$ cat src/rtl/limn2600_pkg.sv
// Shared definitions for the limn2600 memory-mapped interval timer.
package limn2600_pkg;

   localparam int unsigned DATA_W = 32;
   localparam int unsigned ADDR_W = 32;
   localparam int unsigned CTRL_W = 3;

   // Register select values taken from addr[3:2]
   localparam logic [1:0] REG_CTRL   = 2'd0;
   localparam logic [1:0] REG_RELOAD = 2'd1;
   localparam logic [1:0] REG_COUNT  = 2'd2;
   localparam logic [1:0] REG_STATUS = 2'd3;

   localparam int unsigned CTRL_EN   = 0;
   localparam int unsigned CTRL_IE   = 1;
   localparam int unsigned CTRL_AUTO = 2;

   typedef enum logic [1:0] {
      ST_IDLE = 2'd0,
      ST_ACK  = 2'd1,
      ST_HOLD = 2'd2
   } bus_state_t;

endpackage

$ cat src/rtl/limn2600_timer_prescaler.sv
// Divides clk by PRESCALE while enabled; o_tick_c marks the wrap cycle.
module limn2600_timer_prescaler #(
   parameter int unsigned PRESCALE = 16
) (
   input  logic clk,
   input  logic rst,
   input  logic i_en,
   input  logic i_clr,
   output logic o_tick_c
);

   localparam int unsigned CNT_W = (PRESCALE > 1) ? $clog2(PRESCALE) : 1;
   localparam logic [CNT_W-1:0] LAST = CNT_W'(PRESCALE - 1);

   logic [CNT_W-1:0] r_cnt;

   always_ff @(posedge clk or negedge rst) begin
      if (!rst)                  r_cnt <= '0;
      else if (i_clr || !i_en)   r_cnt <= '0;
      else if (r_cnt == LAST)    r_cnt <= '0;
      else                       r_cnt <= r_cnt + CNT_W'(1);
   end

   assign o_tick_c = i_en & (r_cnt == LAST);

endmodule

$ cat src/rtl/limn2600_bus_timer.sv
// Interval timer bus responder: bus handshake FSM, register file and
// 32-bit down-counter with one-shot/periodic modes and level interrupt.
module limn2600_bus_timer
   import limn2600_pkg::*;
#(
   parameter logic [31:0] BASE_ADDR = 32'hF000_0000,
   parameter int unsigned PRESCALE  = 16
) (
   input  logic              clk,
   input  logic              rst,
   input  logic              ce,
   input  logic              we,
   input  logic              oe,
   input  logic [ADDR_W-1:0] addr,
   input  logic [DATA_W-1:0] data_in,
   output logic [DATA_W-1:0] data_out,
   output logic              rdy,
   output logic              irq
);

   bus_state_t        r_state, w_state_nxt;
   logic [CTRL_W-1:0] r_ctrl;
   logic [DATA_W-1:0] r_reload, r_count, r_data_out, w_rd_data;
   logic              r_exp, r_rdy, r_irq;
   logic              w_sel, w_acc, w_wr, w_tick_c, w_tick, w_expire;
   logic              w_wr_ctrl, w_wr_reload, w_wr_count, w_wr_status;
   logic [1:0]        w_reg;
   logic              w_unused;

   assign w_sel       = ce & (addr[31:4] == BASE_ADDR[31:4]);
   assign w_acc       = (r_state == ST_IDLE) & w_sel;
   assign w_wr        = w_acc & we;
   assign w_reg       = addr[3:2];
   assign w_wr_ctrl   = w_wr & (w_reg == REG_CTRL);
   assign w_wr_reload = w_wr & (w_reg == REG_RELOAD);
   assign w_wr_count  = w_wr & (w_reg == REG_COUNT);
   assign w_wr_status = w_wr & (w_reg == REG_STATUS);
   assign w_unused    = ^addr[1:0];

   always_ff @(posedge clk or negedge rst) begin
      if (!rst) r_state <= ST_IDLE;
      else      r_state <= w_state_nxt;
   end

   // One acceptance per ce assertion: ACK for a single cycle, then HOLD until ce drops
   always_comb begin
      w_state_nxt = r_state;
      unique case (r_state)
         ST_IDLE: if (w_sel) w_state_nxt = ST_ACK;
         ST_ACK:  w_state_nxt = ce ? ST_HOLD : ST_IDLE;
         ST_HOLD: if (!ce) w_state_nxt = ST_IDLE;
         default: w_state_nxt = ST_IDLE;
      endcase
   end

   always_comb begin
      w_rd_data = '0;
      unique case (w_reg)
         REG_CTRL:   w_rd_data = DATA_W'(r_ctrl);
         REG_RELOAD: w_rd_data = r_reload;
         REG_COUNT:  w_rd_data = r_count;
         REG_STATUS: w_rd_data = DATA_W'(r_exp);
         default:    w_rd_data = '0;
      endcase
   end

   limn2600_timer_prescaler #(.PRESCALE(PRESCALE)) u_prescaler (
      .clk      (clk),
      .rst      (rst),
      .i_en     (r_ctrl[CTRL_EN]),
      .i_clr    (w_wr_count),
      .o_tick_c (w_tick_c)
   );

   // A COUNT write, or a CTRL write that clears EN, swallows a coincident tick
   assign w_tick   = w_tick_c & ~w_wr_count & ~(w_wr_ctrl & ~data_in[CTRL_EN]);
   assign w_expire = w_tick & (r_count == DATA_W'(1));

   always_ff @(posedge clk or negedge rst) begin
      if (!rst) begin
         r_ctrl   <= '0;
         r_reload <= '0;
         r_count  <= '0;
         r_exp    <= 1'b0;
      end else begin
         if (w_wr_reload) r_reload <= data_in;

         if (w_wr_count) begin
            r_count <= data_in;
         end else if (w_tick) begin
            if (r_count > DATA_W'(1))
               r_count <= r_count - DATA_W'(1);
            else if (r_count == DATA_W'(1))
               r_count <= r_ctrl[CTRL_AUTO] ? r_reload : '0;
            else if (r_ctrl[CTRL_AUTO])
               r_count <= r_reload;
         end

         // Reaching or resting at zero leaves EN only in periodic mode
         if (w_wr_ctrl)
            r_ctrl <= data_in[CTRL_W-1:0];
         else if (w_tick && (r_count <= DATA_W'(1)))
            r_ctrl[CTRL_EN] <= r_ctrl[CTRL_AUTO];

         if (w_expire)
            r_exp <= 1'b1;
         else if (w_wr_status && data_in[0])
            r_exp <= 1'b0;
      end
   end

   always_ff @(posedge clk or negedge rst) begin
      if (!rst) begin
         r_rdy      <= 1'b0;
         r_data_out <= '0;
         r_irq      <= 1'b0;
      end else begin
         r_rdy      <= (w_state_nxt == ST_ACK);
         r_data_out <= (w_acc && !we && oe) ? w_rd_data : '0;
         r_irq      <= r_exp & r_ctrl[CTRL_IE];
      end
   end

   assign rdy      = r_rdy;
   assign data_out = r_data_out;
   assign irq      = r_irq;

endmodule

$ cat config.mk
export PLATFORM = ihp-sg13g2
export DESIGN_NAME = limn2600_bus_timer
export DESIGN_NICKNAME = d
export VERILOG_FILES = /design/src/rtl/limn2600_pkg.sv /design/src/rtl/limn2600_timer_prescaler.sv /design/src/rtl/limn2600_bus_timer.sv
export SDC_FILE = /design/constraint.sdc
export NUM_CORES = 1
export LEC_CHECK = 0
export BUFFER_PORTS_ARGS = -buffer_cell sg13g2_buf_2
export CORE_UTILIZATION = 45
export CTS_BUF_LIST = sg13g2_buf_8
export CTS_CLUSTER_SIZE = 8
export DETAILED_ROUTE_END_ITERATION = 7
export GPL_TIMING_DRIVEN = 0
export PLACE_DENSITY = 0.66
export SLEW_MARGIN = 20
export SYNTH_ARGS = -nofsm -noshare
export SYNTH_HDL_FRONTEND = slang
export SYNTH_SLANG_ARGS = --single-unit
export TNS_END_PERCENT = 50
$ cat constraint.sdc
create_clock -name clk -period 2 [get_ports clk]
set_clock_uncertainty 0.2 [all_clocks]
set_input_delay 0.2 -clock clk [delete_from_list [all_inputs] [get_ports clk]]
set_output_delay 0.2 -clock clk [all_outputs]
set_load 0.005 [all_outputs]
Word-level counts from Yosys, hierarchy flattened
Index checks and enable logic that the tools add are counted.
Widths: inputs -> output; s select.
{"block": "word_totals", "output_inout_bits": 34, "in_bits": 69, "ff_bits": 108, "word_cells": 71}
{"block": "op_classes", "n_lt_le_gt_ge": 2, "n_reduce_logical": 14, "muxes": 18, "bitwise": 16, "n_eq_ne": 9, "n_addsub": 2}
{"cell": "$mux 32", "count": 7}
{"cell": "$pmux 32 s4", "count": 1}
{"cell": "$eq 32x1->1 const B", "count": 1}
{"cell": "$gt 32x1->1 const B", "count": 1}
{"cell": "$le 32x1->1 const B", "count": 1}
{"cell": "$sub 32x1->32 const B", "count": 1}
{"cell": "$eq 28x28->1 const B", "count": 1}
{"cell": "$and 1x1->1", "count": 13}
{"cell": "$mux 4", "count": 2}
{"cell": "$eq 2x1->1 const B", "count": 3}
{"cell": "$eq 2x2->1 const B", "count": 3}
{"cell": "$mux 2", "count": 3}
{"cell": "$pmux 2 s3", "count": 1}
{"cell": "$reduce_bool 2->1", "count": 3}
{"cell": "$add 4x1->4 const B", "count": 1}
{"cell": "$eq 4x4->1 const B", "count": 1}
{"cell": "$logic_and 1x1->1", "count": 4}
{"cell": "$logic_not 2->1", "count": 2}
{"cell": "$mux 1", "count": 4}
{"cell": "$reduce_bool 4->1", "count": 1}
{"cell": "$not 1->1", "count": 3}
{"cell": "$logic_not 1->1", "count": 2}
{"cell": "$reduce_and 2->1", "count": 1}
{"cell": "$logic_or 1x1->1", "count": 1}

Logic depth before layout (Yosys ltp)
Gate-level depths: netlist (run 1).
{"block": "logic_depth", "word_depth": 11, "ltp_mapped": 11}

Hierarchy
Synthesis (run 1) repeated with hierarchy kept, for this count alone.
{"block": "hier_totals", "cells_unflattened": 561, "area_unflattened_um2": 9918.9}
{"mod": "limn2600_bus_timer", "area_per_inst_um2": 9610.5, "cells_each": 545, "seq_area_each_um2": 5045.8, "instances": 1}
{"mod": "limn2600_timer_prescaler", "area_per_inst_um2": 308.4, "cells_each": 16, "seq_area_each_um2": 196.0, "instances": 1}

Least setup slack after synthesis (run 1)
OpenSTA, ideal clock, no wires.
{"block": "synth_path", "kind": "flip-flop to flip-flop", "startpoint": "reg r_count[1]", "endpoint": "reg r_count[0]", "setup_time_ns": 0.128, "path_buffers": 3, "slack_ns": 0.418, "path_stages_with_launch": 11, "t_arrival_ns": 1.254, "required_time_ns": 1.672, "path_cell_list": "dfrbpq_1 -> buf_8 -> nor4_2 -> nand3_1 -> buf_4 -> or4_1 -> nand3_1 -> buf_8 -> o21ai_1 -> a221oi_1 -> a21oi_1"}
{"block": "synth_between", "elab_chain_len": 5}
{"element": "from (decl)", "line": "limn2600_bus_timer.sv:23", "rtl": "logic [DATA_W-1:0] r_reload, r_count, r_data_out, w_rd_data;"}
{"element": "from (signal assigned)", "line": "limn2600_bus_timer.sv:89", "rtl": "r_count <= data_in;"}
{"element": "from (signal assigned)", "line": "limn2600_bus_timer.sv:92", "rtl": "r_count <= r_count - DATA_W'(1);"}
{"element": "from (signal assigned)", "line": "limn2600_bus_timer.sv:94", "rtl": "r_count <= r_ctrl[CTRL_AUTO] ? r_reload : '0;"}
{"element": "branches (longest 5 deep; another with $gt 32x1->1)"}
Parallel ways; which one is timed is not known. The select of a mux whose other input is x is not followed.
A chain may end at the register's enable or synchronous reset.

Final worst setup path (run 1)
{"block": "layout_path", "startpoint": "in ce", "endpoint": "reg r_count[25]"}
{"block": "layout_between", "elab_chain_len": 9}
{"element": "from (decl)", "line": "limn2600_bus_timer.sv:11", "rtl": "input logic ce,"}
{"element": "$and 1x1->1 *", "line": "limn2600_bus_timer.sv:30", "rtl": "assign w_sel = ce & (addr[31:4] == BASE_ADDR[31:4]);"}
{"element": "$and 1x1->1 *", "line": "limn2600_bus_timer.sv:31", "rtl": "assign w_acc = (r_state == ST_IDLE) & w_sel;"}
{"element": "$and 1x1->1 *", "line": "limn2600_bus_timer.sv:32", "rtl": "assign w_wr = w_acc & we;"}
{"element": "$and 1x1->1 (on tied branches)", "line": "limn2600_bus_timer.sv:36, limn2600_bus_timer.sv:34"}
{"element": "$not 1->1 or $and 1x1->1 (tied branches)", "line": "limn2600_bus_timer.sv:76", "rtl": "assign w_tick = w_tick_c & ~w_wr_count & ~(w_wr_ctrl & ~data_in[CTRL_EN]);"}
{"element": "$and 1x1->1 or $not 1->1 (tied branches)", "line": "limn2600_bus_timer.sv:76"}
{"element": "$and 1x1->1", "line": "limn2600_bus_timer.sv:76"}
{"element": "$reduce_bool 2->1 (no source line)"}
{"element": "$reduce_and 2->1 (no source line)"}
Mark *: on every way between the ends. The rest lies on a longest branch, timed or not.

==> results of run 1 <==
-- power by group through the flow --
stage / registers [mW] / clock network [mW] / logic [mW]
finish: 2.88 / 1.15 / 0.165
global route: 2.88 / 1.24 / 0.179
CTS: 2.88 / 1.17 / 0.165
detailed placement: 2.91 / 0 / 0.124
global placement: 2.91 / 0 / 0.107
floorplan: 2.91 / 0 / 0.0240
-- final cells by class --
type	instances	area [sq um]	share of cell area
clock inverter	5	27.2	0.00214
clock buffer	17	401	0.0315
sequential	107	5250	0.413
multi-input combinational	405	4270	0.336
buffer	43	488	0.0384
inverter	15	81.6	0.00642
timing repair buffer	215	2200	0.173
-- how the worst max path moves through the flow --
| stage | startpoint | end |
|---|---|---|
| after CTS | r_count[11] | r_count[23] |
| after detailed placement | addr[5] | r_count[14] |
| after floorplan | r_count[1] | r_count[0] |
| final | ce | r_count[25] |
| after global placement | rst | r_count[22] |
| after global routing | ce | r_count[25] |
-- what timing repair did --
item	in CTS	in global routing
pin swaps	8	17
hold endpoints to repair	68	0
setup buffers	8	21
hold buffers	35	0
gates resized for setup	19	30
endpoints found under the setup margin	31	53
-- metal layers --
layer   vias up  GRT usage  share of wire
Metal4       11    0.00515          0.074
Metal3      281      0.154           0.44
Metal2     2464      0.247           0.49
Metal5        -          0         0.0023
Metal1     2576          -              -
-- critical path, stage by stage --
cell and delay (ps):
dlygate4sd3_1 350, buf_2 80, nand2b_1 70, nor4_2 190, buf_1 110, nand4_1 80
buf_2 120, nand3_1 90, nor3_2 60, buf_2 90, buf_8 80, buf_2 130
a22oi_1 110, a21oi_1 90
-- stage by stage --
stage	setup slack, ps	hold WS, ps	setup TNS [ps]
2_1_floorplan	418	64.7	0
4_1_cts	11.8	36.9	0
3_3_place_gp	44.3	80.1	0
5_1_grt	-29.6	55.1	-191
6_report	55.0	54.8	0
3_5_place_dp	-401	82.4	-7280
-- synth_stat cells (all sizes together), types with 9 or more instances --
cell type,number,share of area
nor3,15,0.015
mux2,37,0.067
nor2,58,0.042
nand3,35,0.032
a22oi,50,0.054
xnor2,14,0.020
a21oi,20,0.018
nand2b,9,0.0081
o21ai,48,0.043
buf,44,0.048
nor4,16,0.025
nand2,57,0.042
inv,15,0.0081
dfrbpq,107,0.52
-- sequential cells by signal, summed over array words and instances (netlist names) --
| signal | count |
|---|---|
| r_exp | 1 |
| r_reload | 32 |
| r_ctrl | 3 |
| u_prescaler.r_cnt | 4 |
| irq | 1 |
| r_count | 32 |
| data_out | 32 |
| r_state | 2 |
-- cell families after synthesis --
family / Yosys count / share of synthesized area
AOI/OAI and AO/OA: 123 / 0.122
buffers and inverters: 59 / 0.0563
muxes: 38 / 0.0706
xor gates and xnor gates: 20 / 0.0289
DFF: 107 / 0.522
and+or+nand+nor: 224 / 0.201
==> metrics.txt, run 1 <==
I/O pin count=~100; Metal4 wire len=1860 um; critical path class=input pin to flop; CTS sink count=107; Clock Power Share=0.275; Seq/Total Area, Yosys=0.522; post-route cell area=~0.013 sq mm; Synth Net Count=between 600 and 700; Max Transition Viols Final=0; clock insertion delay at the later pin of the skew report=240 ps; Worst setup SP type=input pin; final HPWL from detailed placement=around 19000 um; logic gate share of total power=0.039; Tmin final=1940 ps; worst hold path depth=4; Layout area overhead=26.5%; Reg clk slew, reported paths=approximately 40 ps; H-tree depth=4; vias per inst=between 6 and 7; commonest non-fill, non-tap cell in the layout=buf_2; Syn Area/Cell=approximately 18 sq um; Req. time, crit path=about 1900 ps; gp weighted congestion=between 0.4 and 0.5; Max-cap violations=0; Critical Path Fanout Max=8; largest net degree at the start of global routing=17; CTS tree=done; Sw Pwr=slightly above 0.6 mW; share of layout cells above drive strength 1=0.233; Distinct cells, synth=34; Die Y=about 180 um; fin util=0.580; RSZ-0062 raised after global routing=true; final count of hold timing violations=0; largest buffer count on any clock path=2; hold path start=addr[2]; sequential share of power=0.686; Initial DRC Count=450; worst min path class=input pin to flop; worst path arrival time=between 1500 and 2000 ps; Slew headroom=0.899; #FFs+latches synth=107; pwr dens=330 mW/mm^2; DR vias=~5300; diodes inserted=0; LEAKAGE=656 nW; Routed WL per cell=31.0 um; Worst VDD drop=between 4 and 5 mV; pins over their fanout limit=1; Die Span X=~180 um; Power, Total=about 4.2 mW; core area=about 0.022 sq mm; RR Endpoint=r_count[23]; DRT Pass-1 Iters=5; R2R cell count=13; reg2reg setup slack=~55 ps; initial core utilization=0.458; final wirelength=between 20000 and 30000 um; Metal2 WL=roughly 12000 um; std cell rows=39; CP endpoint kind=flop; period utilization=0.972; Max Fclk=approximately 510 MHz; Synth warnings=1; Metal3 WL=10900 um; die footprint=roughly 0.034 sq mm; worst slew pin tran=roughly 250 ps; worst reg2reg startpoint=r_count[11]; most frequent cells in the layout=128 x buf_2, 105 x dfrbpq_1, 70 x buf_1; DRC viols=0; port bufs=between 90 and 100; Setup-failing EPs final=0; post-synthesis instance total=571; status=finished with violations; TritonCTS buffer count=17; Final Net Count=873; ys flop type=dfrbpq_1; DP Cell Count=roughly 720; total track usage=0.0991; CTS Root Buffer Type=buf_8; Post-Syn Area=0.0100 sq mm; antenna violations before repair=0; Hold EP=r_exp; first-pass GRT wire length=~38000 um; Placed Area=roughly 0.011 sq mm; vias in the first global route=a little over 5000; total grt overflow=0; Tapcells=0; fill cell count=about 1200; Net Sw Frac=0.144; Routed Antenna Nets=0; failing checks=max-fanout violations; Final Non-Filler Cells=807; Int Pwr=3.59 mW
Power figures use the tool's default switching activity.
==> inputs of run 2 (changes only) <==
PLACE_DENSITY = 0.69   (was 0.66)
clock period = 1.6 ns   (was 2 ns; I/O delays follow)
==> metrics.txt, run 2 (synthesis results as in run 1) <==
CTS tree=done; Worst VDD drop=7.49 mV (+50%); antenna violations before repair=0 (unchanged); final count of hold timing violations=0 (unchanged); clock insertion delay at the later pin of the skew report=240 ps (about the same); worst path arrival time=1830 ps (-30 ps); DRT Pass-1 Iters=5 (unchanged); Initial DRC Count=486 (+8.0%); failing checks=max-fanout violations, negative setup slack; Final Net Count=904 (+3.6%); Reg area=0.00527 sq mm (+0.48%); H-tree depth=4 (unchanged); sequential share of power=0.687 (about the same); RSZ-0062 raised after global routing=true; pwr dens=377 mW/mm^2 (+14%); Die Span X=184 um (unchanged); Req. time, crit path=1500 ps (-410 ps); core area=0.0219 sq mm (unchanged); Metal4 wire len=2290 um (+23%); Max-cap violations=0 (unchanged); first-pass GRT wire length=39000 um (+3.1%); Sw Pwr=0.751 mW (+24%); Metal2 GRT Util=0.262 (+0.0148); Metal2 WL=13800 um (+13%); hold_ws=8.65 ps (-46.1 ps); max incr delay on CP=240 ps (-110 ps); DR vias=5642 (+5.8%); Max Fclk=approximately 520 MHz; pins over their fanout limit=1 (unchanged); Metal4 usage=0.00766 (+0.00251); Die Y=184 um (unchanged); Buf+Inv Stages, Crit Path=5 (-2); Max Transition Viols Final=0 (unchanged); CTS sink count=107 (unchanged); R2R cell count=11 (-2); final HPWL from detailed placement=19200 um (+0.25%); vias per inst=6.73 (+1.9%); diodes inserted=0 (unchanged); RR Endpoint=r_count[15]; vias in the first global route=5410 (+4.4%); Tapcells=0 (unchanged); share of layout cells above drive strength 1=0.282 (+0.0487); final wirelength=27100 um (+8.2%); post-route setup TNS=-13010 ps (-13010 ps); global route hottest layer=Metal2; logic gate share of total power=0.040 (about the same); port bufs=98 (unchanged); Power, Total=5.24 mW (+25%); Critical Path Fanout Max=8 (unchanged); Routed Antenna Nets=0 (unchanged); Slew headroom=0.893 (-0.00587); fill cell count=1046 (-12%); worst reg2reg startpoint=r_count[29]; die footprint=0.0340 sq mm (unchanged); Net Sw Frac=0.143 (-0.00105); most frequent cells in the layout=119 x buf_2, 91 x dfrbpq_1, 79 x buf_1; largest buffer count on any clock path=2 (unchanged); LEAKAGE=621 nW (-5.3%); Routed WL per cell=32.3 um (+4.2%); grt Metal3 use=0.150 (-0.00410); worst-path cell chain=nor3_1 -> nand3_1 -> buf_1 -> or4_1 -> nand3_1 -> buf_8 -> buf_16 -> buf_16 -> buf_16 -> a22oi_1 -> a21oi_1; total track usage=0.102 (+0.00270); Final Worst Setup Slack=-332 ps (-387 ps); largest net degree at the start of global routing=17 (unchanged); Setup-failing EPs final=68 (+68); crit path max-delay cell type=or4_1; Int Pwr=4.49 mW (+25%); CP top delay family=simple AND/OR/NAND/NOR gates; total grt overflow=0 (unchanged); worst slew pin tran=268 ps (+14.7 ps); Clock Power Share=0.274 (about the same); Setup crit start=r_count[29]; pre-CTS setup slack=-727 ps (-325 ps); critical path class=flop to flop; Reg clk slew, reported paths=30 ps (about the same); Layout area overhead=38.2%; Worst setup SP type=flop; Multi-input gate area=0.00433 sq mm (+1.2%); I/O pin count=103 (unchanged); Metal3 WL=11000 um (+0.87%); CP endpoint kind=flop; Tmin final=~1900 ps; TritonCTS buffer count=17 (unchanged); status=finished with violations; CP dominant cell by count=buf_16; Worst path depth=11 (-3); worst min path class=input pin to flop; crit path to=r_count[15]; DRC viols=0 (unchanged); std cell rows=39 (unchanged); period utilization=1.21; commonest non-fill, non-tap cell in the layout=buf_2; initial core utilization=0.458 (unchanged); gp weighted congestion=0.471 (+0.28%); reg2reg setup slack=-330 ps (-390 ps); CTS Root Buffer Type=buf_8
-- run 2: cell types whose count changed in the layout (fill, tap and decap cells not counted), moves of 2 or more --
cell / before / now
buf_16: 0 / 18
dfrbpq_1: 105 / 91
dfrbpq_2: 2 / 16
buf_8: 26 / 38
buf_1: 70 / 79
buf_2: 128 / 119
nand2_1: 56 / 52
nand2_2: 1 / 5
nor2_1: 57 / 55
nor2_2: 1 / 3
-- run 2: per-stage QoR --
step,utilization,cells,area (sq um)
after floorplan,-,571,10100
after global placement,0.499,669,10900
after detailed placement,0.516,722,11300
after CTS,0.604,806,13300
after global routing,0.633,838,13900
final,0.633,838,13900
-- run 2: what timing repair did --
action                                 4_1_cts  5_1_grt
pin swaps                                   30       30
gates cloned                                 0        0
gates resized for setup                    113       57
endpoints found under the hold margin       70        0
setup buffers                               28       36
setup endpoints to repair                   88      100
hold buffers                                35        0
-- run 2: final cells by class --
class                   count  area share
clock buffers              17      0.0289
clock inverters             5     0.00196
multi-input cells         405       0.312
flip-flops and latches    107       0.379
inverters                  15     0.00588
repair buffers            249       0.219
plain buffers              40      0.0538
-- run 2: worst min path at each step --
stage | from | to | cells after the start
after CTS | data_in[0] | r_exp | 4
after global routing | data_in[0] | r_exp | 4
final | data_in[0] | r_exp | 4
after detailed placement | r_ctrl[1] | irq | 1
after global placement | u_prescaler.r_cnt[0] | u_prescaler.r_cnt[0] | 1
after floorplan | ce | r_state[1] | 1
-- run 2: per-layer routing --
metal   share of wire  up-vias
Metal1              -     2639
Metal2           0.51     2672
Metal3           0.41      327
Metal4          0.085        4
Metal5        0.00066        -
-- run 2: tightest hold or removal path, cell delays in order --
cell and delay, ps:
buf_2 70, nand3_1 50, o21ai_1 60, o21ai_1 50
-- run 2: power groups by stage --
| stage | Combinational (mW) | Sequential, mW | Clock [mW] |
|---|---|---|---|
| 3_3_place_gp | 0.134 | 3.64 | 0 |
| 4_1_cts | 0.206 | 3.60 | 1.45 |
| 5_1_grt | 0.223 | 3.60 | 1.54 |
| 2_1_floorplan | 0.0300 | 3.64 | 0 |
| 3_5_place_dp | 0.154 | 3.64 | 0 |
| 6_report | 0.208 | 3.60 | 1.43 |
